### src/rtl/cnt_pkg.sv
`default_nettype none
// ============================================================================
//  Module   : cnt_pkg
//  Brief    : Shared constants for the down_cnt counter slice: state encoding
//             and nibble width of the borrow-chain decrementer.
//  Revision : 1.0 - initial release
// ============================================================================
package cnt_pkg;

    // Nibble width of one borrow-chain stage
    localparam int NIB = 4;

    // Two-state controller encoding
    localparam logic [0:0] IDLE = 1'b0;
    localparam logic [0:0] RUN  = 1'b1;

endpackage : cnt_pkg
`default_nettype wire

### src/rtl/dcnt4.sv
`default_nettype none
// ============================================================================
//  Module   : dcnt4
//  Brief    : 4-bit combinational nibble decrementer with borrow-in and
//             borrow-out. The nibble decrements only when borrow-in is high;
//             borrow-out propagates when this nibble is about to wrap.
//  Revision : 1.0 - initial release
// ============================================================================
module dcnt4
    import cnt_pkg::*;
(
    input  logic [NIB-1:0] i_nib,
    input  logic           i_bin,
    output logic [NIB-1:0] o_nib,
    output logic           o_bout
);

    localparam logic [NIB-1:0] c_zero = '0;
    localparam logic [NIB-1:0] c_one  = {{(NIB-1){1'b0}}, 1'b1};

    // Decrement on borrow-in; a zero nibble borrows from the next stage up
    always_comb begin
        o_nib  = i_bin ? (i_nib - c_one) : i_nib;
        o_bout = i_bin & (i_nib == c_zero);
    end

endmodule : dcnt4
`default_nettype wire

### src/rtl/down_cnt.sv
`default_nettype none
// ============================================================================
//  Module   : down_cnt
//  Brief    : Presettable synchronous down counter with cascade-style count
//             enables (CET & CEP), optional auto-reload and a registered
//             terminal-count pulse. The decrement is a nibble borrow chain.
//  Revision : 1.0 - initial release
// ============================================================================
module down_cnt
    import cnt_pkg::*;
#(
    // Counter width in bits; must be a multiple of 4 and at least 4
    parameter int WIDTH = 8
)
(
    input  logic             CP,
    input  logic             MR,
    input  logic             PE,
    input  logic             CET,
    input  logic             CEP,
    input  logic             ARL,
    input  logic [WIDTH-1:0] P,
    output logic [WIDTH-1:0] Q,
    output logic             TC,
    output logic             BUSY
);

    localparam int               NUM_NIB = WIDTH / NIB;
    localparam logic [WIDTH-1:0] c_zero  = '0;
    localparam logic [WIDTH-1:0] c_one   = {{(WIDTH-1){1'b0}}, 1'b1};

    logic [0:0]       r_state;
    logic [WIDTH-1:0] r_q;
    logic [WIDTH-1:0] r_rld;
    logic             r_tc;

    logic             w_ce;
    logic [WIDTH-1:0] w_q_dec;
    logic [NUM_NIB:0] w_borrow;
    logic             w_underflow;
    logic             w_terminal;

    assign w_ce        = CET & CEP;
    assign w_borrow[0] = w_ce;
    // Borrow out of the top nibble means Q was zero; never wrap to all-ones
    assign w_underflow = w_borrow[NUM_NIB];
    assign w_terminal  = (r_q == c_one);

    generate
        for (genvar k = 0; k < NUM_NIB; k++) begin : g_nib
            dcnt4 u_dcnt4 (
                .i_nib  (r_q[k*NIB +: NIB]),
                .i_bin  (w_borrow[k]),
                .o_nib  (w_q_dec[k*NIB +: NIB]),
                .o_bout (w_borrow[k+1])
            );
        end
    endgenerate

    // State, count, reload and terminal-count registers: reset > load > count > hold
    always_ff @(posedge CP) begin
        if (MR) begin
            r_state <= IDLE;
            r_q     <= c_zero;
            r_rld   <= c_zero;
            r_tc    <= 1'b0;
        end else if (!PE) begin
            r_q     <= P;
            r_rld   <= P;
            r_tc    <= 1'b0;
            r_state <= (P != c_zero) ? RUN : IDLE;
        end else if ((r_state == RUN) && w_ce) begin
            if (w_terminal) begin
                // ARL only matters here, on the terminal decrement
                r_tc <= 1'b1;
                if (ARL) begin
                    r_q <= r_rld;
                end else begin
                    r_q     <= c_zero;
                    r_state <= IDLE;
                end
            end else begin
                r_tc <= 1'b0;
                if (!w_underflow) begin
                    r_q <= w_q_dec;
                end
            end
        end else begin
            r_tc <= 1'b0;
        end
    end

    assign Q    = r_q;
    assign TC   = r_tc;
    assign BUSY = (r_state == RUN);

endmodule : down_cnt
`default_nettype wire

### config.mk
export PLATFORM = ihp-sg13g2
export DESIGN_NAME = down_cnt
export DESIGN_NICKNAME = d
export VERILOG_FILES = /design/src/rtl/cnt_pkg.sv /design/src/rtl/dcnt4.sv /design/src/rtl/down_cnt.sv
export SDC_FILE = /design/constraint.sdc
export NUM_CORES = 1
export LEC_CHECK = 0
export BUFFER_PORTS_ARGS = -buffer_cell sg13g2_buf_2
export CORE_MARGIN = 30
export CORE_UTILIZATION = 51
export CTS_CLUSTER_SIZE = 6
export DETAILED_ROUTE_END_ITERATION = 8
export PLACE_DENSITY = 0.79
export SLEW_MARGIN = 20
export SYNTH_ARGS = -nofsm -noshare
export SYNTH_HDL_FRONTEND = slang
export SYNTH_HIERARCHICAL = 1
export SYNTH_SLANG_ARGS = --single-unit
export TNS_END_PERCENT = 20
### constraint.sdc
create_clock -name CP -period 1.8 [get_ports CP]
set_input_delay 0.27 -clock CP [delete_from_list [all_inputs] [get_ports CP]]
set_output_delay 0.27 -clock CP [all_outputs]
set_load 0.02 [all_outputs]
==> results.toml, run 1 <==
[power]
p_leak_nw = 97.2
pwr_density_cell_mw_per_mm2 = 355
vdd_drop_max_mv = 2.95

[grt]
grtUsagemetal2_pct = 10.4
grt-busiest-layer = "Metal2"
grt_max_degree = 9
metal3_usage_pct = 5.66
antenna_found_initial = 0
grt_pass1_wl_um = 6540
grt.overflow.total = 0
gr-usage-metal4_pct = 0
grt_pass1_vias = 1024
track_usage_pct = 3.89

[critical_path]
arrival_ns = 1.67
cp_slowest_cell = "dfrbpq_1"
path_delay_family = "simple AND/OR/NAND/NOR gates"
cp.required_ns = 1.85
path_max_fanout = 8
path_class = "flop to flop"
cp-start-kind = "flop"
crit_path_end_kind = "flop"
crit_path_cell_trace = "nand2b_2 > nor3_2 > nor2b_2 > nand2b_2 > nor3_2 > nor2b_1 > buf_2 > nor2_1 > mux2_1 > a221oi_1"
max_stage_delay_ns = 0.23
worst-path-buf-inv = 1

[die]
initial_core_util_pct = 54.0
die-width_um = 124
tapcell.inserted = 0
io-pin-count = 24
rows = 16
core_mm2 = 0.00383
die_h_um = 124
design.die.area_mm2 = 0.0153

[finish]
multiInputGateArea_mm2 = 0.00103
final_cells = 180
fin_nets = 194
num-fill-cells = 207
final_area_mm2 = 0.00242
diodes = 0
area_growth_pct = 17.2
seq_area_um2 = 882
drive_gt1_share_pct = 21.1

[clocking]
clk_latency_ns = 0.20
h-tree-depth = 2
cts_tree = "done"
cts_setup_buffers = 0
root_buffer = "buf_2"
cts_buffers = 5
path_clk_slew_ns = 0.06
cts_sinks = 18
clock_path_buffers = 2

[timing]
finalHoldViolCount = 0
setup_tns_ns = 0
finalMaxSlewViolations = 0
finalCriticalPeriod_ns = 1.62
slew_headroom_pct = 92.3
final.period_utilization_pct = 90.1
max_freq_mhz = 617
drv_fanout = 0
fin_skew_ns = 0.00573
setup_viol = 0
rsz0062_at_grt = "no"
worst_slew_pin_slew_ns = 0.193

[detailed_routing]
wirelength_metal2_um = 2320
vias = 1019
detail_route.first_pass.iterations = 4
drc = 0
vias_per_cell = 5.66
post_drt_wl_per_cell_um = 23.1
drtAntennaViolNets = 0
drt-total-wl_um = 4150
first_iter_violations = 73
dr_wl_metal4_um = 168
metal3_length_um = 1660

[job]
drv_cap = 0

[yosys]
syn-cell-area_mm2 = 0.00207
seq_area_frac_synth_pct = 42.6
synthFlopType = "dfrbpq_1"
synth_cells = 132
yosysUniqueCellTypes = 28
ys_warn_count = 5
avgSynthCellArea_um2 = 15.7
synth-seq-cells = 18

[placed_design]
dpl-instance-area_mm2 = 0.00236
portBuffers = 23
routabilityCongestion = 0.490
dp_hpwl_um = 3320
dp.cells = 173

[hold_path]
worstHoldPathType = "input pin to flop"

[status]
status = "finished, final reports clean"
-- power by group --
| group | internal, mW | switching (mW) |
|---|---|---|
| clock network | 0.0585 | 0.0892 |
| registers | 0.565 | 0.0186 |
| logic | 0.0603 | 0.0684 |
| total | 0.684 | 0.176 |
-- kinds of logic (layout without fill, tap and decap cells) --
group	count (synthesis)	count (layout)	share of synthesized area, %
AND/OR/NAND/NOR	53	53	22.5
flip-flops	18	18	42.6
XOR/XNOR	8	8	5.61
buffers and inverters	17	48	7.46
AO/OA/AOI/OAI	27	27	14.4
multiplexers	8	8	7.02
other	1	18	0.351
-- cell usage in the layout (no fill, tap or decap), types with 2 or more instances in the layout --
| cell | Yosys | layout |
|---|---|---|
| buf_1 | 2 | 7 |
| tiehi | 1 | 18 |
| mux2_1 | 8 | 8 |
| and2_1 | 3 | 3 |
| a221oi_1 | 9 | 9 |
| nor2_1 | 11 | 11 |
| inv_2 | 2 | 2 |
| xor2_1 | 6 | 6 |
| xnor2_1 | 2 | 2 |
| inv_1 | 8 | 10 |
| buf_2 | 0 | 29 |
| nor3_2 | 2 | 2 |
| o21ai_1 | 9 | 9 |
| a21oi_1 | 8 | 8 |
| nand2_1 | 24 | 24 |
| dfrbpq_1 | 18 | 18 |
| nor3_1 | 2 | 2 |
| nand2b_2 | 2 | 2 |
-- flip-flops by register name (all words and copies together) (netlist names) --
signal,count
Q,8
r_rld,8
BUSY,1
TC,1
-- synth_stat cells, types with 3 or more instances --
cell | n | share of area, %
a21oi_1 | 8 | 3.5
buf_4 | 4 | 2.8
nand2_1 | 24 | 8.4
nor2_1 | 11 | 3.9
a221oi_1 | 9 | 6.3
xor2_1 | 6 | 4.2
dfrbpq_1 | 18 | 43
inv_1 | 8 | 2.1
and2_1 | 3 | 1.3
o21ai_1 | 9 | 3.9
mux2_1 | 8 | 7.0
-- stage by stage --
| stage | hold slack (ns) | utilization [%] | power (mW) | setup WS (ns) |
|---|---|---|---|---|
| final | 0.222 | 63.3 | 0.861 | 0.178 |
| after global routing | 0.205 | 63.3 | 0.900 | 0.0418 |
| after CTS | 0.216 | 63.1 | 0.866 | 0.0977 |
| after detailed placement | 0.295 | 61.6 | 0.719 | -0.0390 |
| after global placement | 0.284 | 61.6 | 0.716 | 0.0666 |
| after floorplan | 0.273 | - | 0.679 | 0.202 |
-- metal layers --
layer | vias up | part of all wire [%]
Metal1 | 542 | -
Metal2 | 447 | 56
Metal3 | 30 | 40
Metal4 | 0 | 4.0
Metal5 | - | 0
-- layout make-up --
cell class	count	area share, %
timing repair buffer	31	11.1
clock inverter	2	0.449
inverter	10	2.40
tie	18	5.39
sequential	18	36.4
clock buffer	5	1.87
multi-input combinational	96	42.4
-- path summary, 6_finish.rpt --
kind,startpoint,to,slack (ns),cells after the start
min reg2reg,r_rld[7]$_SDFFE_PP0N_,r_rld[7]$_SDFFE_PP0N_,0.31,2
min,MR,r_rld[7]$_SDFFE_PP0N_,0.22,2
max reg2reg,Q[0]$_SDFFE_PP0P_,Q[7]$_SDFFE_PP0P_,0.18,10
max,Q[0]$_SDFFE_PP0P_,Q[7]$_SDFFE_PP0P_,0.18,10
-- repair_timing --
action                                  CTS  global route
hold endpoints to repair                  0             0
endpoints found under the setup margin    0             8
gates resized for setup                   0             2
hold buffers                              0             0
Note: power is estimated with default switching activity, not from simulation.
==> run 2, diff against run 1 <==
--- a/config.mk
+++ b/config.mk
@@ -6,14 +6,13 @@
 export NUM_CORES = 1
 export LEC_CHECK = 0
 export BUFFER_PORTS_ARGS = -buffer_cell sg13g2_buf_2
-export CORE_MARGIN = 30
-export CORE_UTILIZATION = 51
+export CORE_AREA = 30 30 93 96
 export CTS_CLUSTER_SIZE = 6
 export DETAILED_ROUTE_END_ITERATION = 8
-export PLACE_DENSITY = 0.79
+export DIE_AREA = 0 0 123 126
+export PLACE_DENSITY = 0.78
 export SLEW_MARGIN = 20
 export SYNTH_ARGS = -nofsm -noshare
 export SYNTH_HDL_FRONTEND = slang
-export SYNTH_HIERARCHICAL = 1
 export SYNTH_SLANG_ARGS = --single-unit
 export TNS_END_PERCENT = 20
==> constraint.sdc (replaced) <==
create_clock -name CP -period 1.8 [get_ports CP]
set_input_delay 0.36 -clock CP [delete_from_list [all_inputs] [get_ports CP]]
set_output_delay 0.36 -clock CP [all_outputs]
set_load 0.02 [all_outputs]
==> results.toml, run 2 <==
[status]
status = "finished, final reports clean"

[power]
seq_power_share_pct = 67.3
p_sw_mw = 0.184
power_mw = 0.866
vdd_drop_max_mv = 2.12
combPwrFrac_pct = 15.6
clkPwrFrac_pct = 17.1
internal_power_mw = 0.681
pwr_density_cell_mw_per_mm2 = 370
p_leak_nw = 112
p_sw_share_pct = 21.3

[finish]
fin_nets = 195
final_cell_mix = "buf_2, a21oi_1, dfrbpq_1, tiehi"
drive_gt1_share_pct = 17.1
mostFrequentLayoutCell = "buf_2"
diodes = 0
num-fill-cells = 237
area_growth_pct = 21.1

[clocking]
path_clk_slew_ns = 0.06
clk_latency_ns = 0.20
root_buffer = "buf_2"
cts_tree = "done"
clock_path_buffers = 2
h-tree-depth = 2
cts_setup_buffers = 0
cts_sinks = 18
cts_hold_buf = 0
cts_buffers = 5
post_cts_resized = 0

[timing]
setup_viol = 0
drv_fanout = 0
setup_tns_ns = 0
finalHoldViolCount = 0
finalMaxSlewViolations = 0
final.period_utilization_pct = 74.2
rsz0062_at_grt = "no"
worst_slew_pin_slew_ns = 0.308
finalCriticalPeriod_ns = 1.34
fin_skew_ns = 0.00620
max_freq_mhz = 749
slew_headroom_pct = 87.7

[critical_path]
cp-start-kind = "flop"
max_stage_delay_ns = 0.28
path_class = "flop to flop"
path_max_fanout = 6
crit_path_cell_trace = "nor4_2 > xnor2_1 > o21ai_1 > nand3_1 > a21oi_2"
cp_slowest_cell = "o21ai_1"
worst-path-buf-inv = 0
path_delay_family = "simple AND/OR/NAND/NOR gates"
arrival_ns = 1.40
cp.required_ns = 1.87
crit_path_end_kind = "flop"

[grt]
antenna_found_initial = 0
track_usage_pct = 3.75
grt_pass1_wl_um = 6390
grt.overflow.total = 0
grt_max_degree = 9
grt_pass1_vias = 1033

[die]
die-width_um = 123
design.die.area_mm2 = 0.0155
io-pin-count = 24
initial_core_util_pct = 48.2
tapcell.inserted = 0
die_h_um = 126
core_mm2 = 0.00401
rows = 17

[detailed_routing]
drtAntennaViolNets = 0
vias = 1059
post_drt_wl_per_cell_um = 22.7
vias_per_cell = 5.85
detail_route.first_pass.iterations = 4
drt-total-wl_um = 4100
drc = 0
first_iter_violations = 103

[yosys]
synthTopCellsByArea = "dfrbpq_1, a21oi_1, o21ai_1"
synthTopCellsByCount = "a21oi_1, dfrbpq_1, nand2_1, o21ai_1, nand3_1"
syn-cell-area_mm2 = 0.00193
synth_most_common_cell = "a21oi_1"
seq_area_frac_synth_pct = 45.6
yosysUniqueCellTypes = 26
synth-seq-cells = 18
yosys.area.top_type = "dfrbpq_1"
avgSynthCellArea_um2 = 14.8
ys_warn_count = 1
synth_cells = 131
synth_top_area_share_pct = 45.6
synthFlopType = "dfrbpq_1"

[hold_path]
worstHoldPathType = "flop to flop"

[placed_design]
dp_hpwl_um = 3310
routabilityCongestion = 0.512
portBuffers = 23

[job]
drv_cap = 0
run 2: cell count changes after synthesis, sizes merged, moves of 2 or more:
| cell | before | now |
|---|---|---|
| a221oi | 9 | 3 |
| or2 | 0 | 4 |
| mux2 | 8 | 2 |
| a21oi | 8 | 22 |
| nand3 | 1 | 9 |
| nor3 | 4 | 8 |
| xor2 | 6 | 0 |
| nand4 | 1 | 3 |
| nor2b | 2 | 8 |
| nor2 | 12 | 8 |
| nand2 | 24 | 10 |
| inv | 10 | 5 |
run 2: worst paths after layout:
path	startpoint	to	slack [ns]	depth (start not counted)
max	Q[5]$_SDFFE_PP0P_	Q[4]$_SDFFE_PP0P_	0.46	5
min	r_rld[0]$_SDFFE_PP0N_	r_rld[0]$_SDFFE_PP0N_	0.32	2
max reg2reg	Q[5]$_SDFFE_PP0P_	Q[4]$_SDFFE_PP0P_	0.46	5
min reg2reg	r_rld[0]$_SDFFE_PP0N_	r_rld[0]$_SDFFE_PP0N_	0.32	2
run 2: logic make-up (layout without fill, tap and decap cells):
logic type / Yosys count / after routing / synth area share, %
AOI/OAI and AO/OA: 37 / 37 / 18.8
muxes: 2 / 2 / 1.88
buffers and inverters: 11 / 44 / 3.76
other: 1 / 18 / 0.376
DFF: 18 / 18 / 45.6
and+or+nand+nor: 60 / 60 / 28.1
xor gates and xnor gates: 2 / 2 / 1.50
run 2: power groups by stage:
| stage | Combinational (mW) | Sequential [mW] | Clock [mW] |
|---|---|---|---|
| floorplan | 0.0795 | 0.597 | 0 |
| global placement | 0.133 | 0.590 | 0 |
| detailed placement | 0.134 | 0.591 | 0 |
| CTS | 0.135 | 0.582 | 0.156 |
| global route | 0.149 | 0.583 | 0.174 |
| finish | 0.135 | 0.582 | 0.148 |
run 2: metrics by stage:
step	hold slack [ns]	instance area (µm²)	cells	setup WS [ns]	util [%]
4_1_cts	0.319	2340	181	0.477	58.4
2_1_floorplan	0.279	2060	148	0.567	-
6_report	0.319	2340	181	0.464	58.4
3_3_place_gp	0.296	2280	174	0.496	57.0
3_5_place_dp	0.303	2280	174	0.429	57.0
5_1_grt	0.335	2340	181	0.370	58.4
run 2: area by class of cell:
cell class	instances	area, µm²	area share, %
multi-input cells	101	971	41.5
flip-flops and latches	18	882	37.7
repair buffers	32	274	11.7
tie cells	18	131	5.58
clock buffers	5	45.4	1.94
inverters	5	27.2	1.16
clock inverters	2	10.9	0.465
run 2: worst reg2reg max path, delay by kind of cell, from the launching register on:
| family | cells | stage delay [ns] |
|---|---|---|
| simple gates | 2 | 0.44 |
| compound gates | 2 | 0.38 |
| flops | 1 | 0.25 |
| xor+xnor | 1 | 0.14 |
run 2: layer usage:
metal	share of wire, %	vias up	track usage [%]	wire [µm]
Metal1	-	556	-	-
Metal2	55	474	10.2	2240
Metal3	41	27	5.38	1690
Metal4	3.9	2	0	159
Metal5	0.17	-	0	7
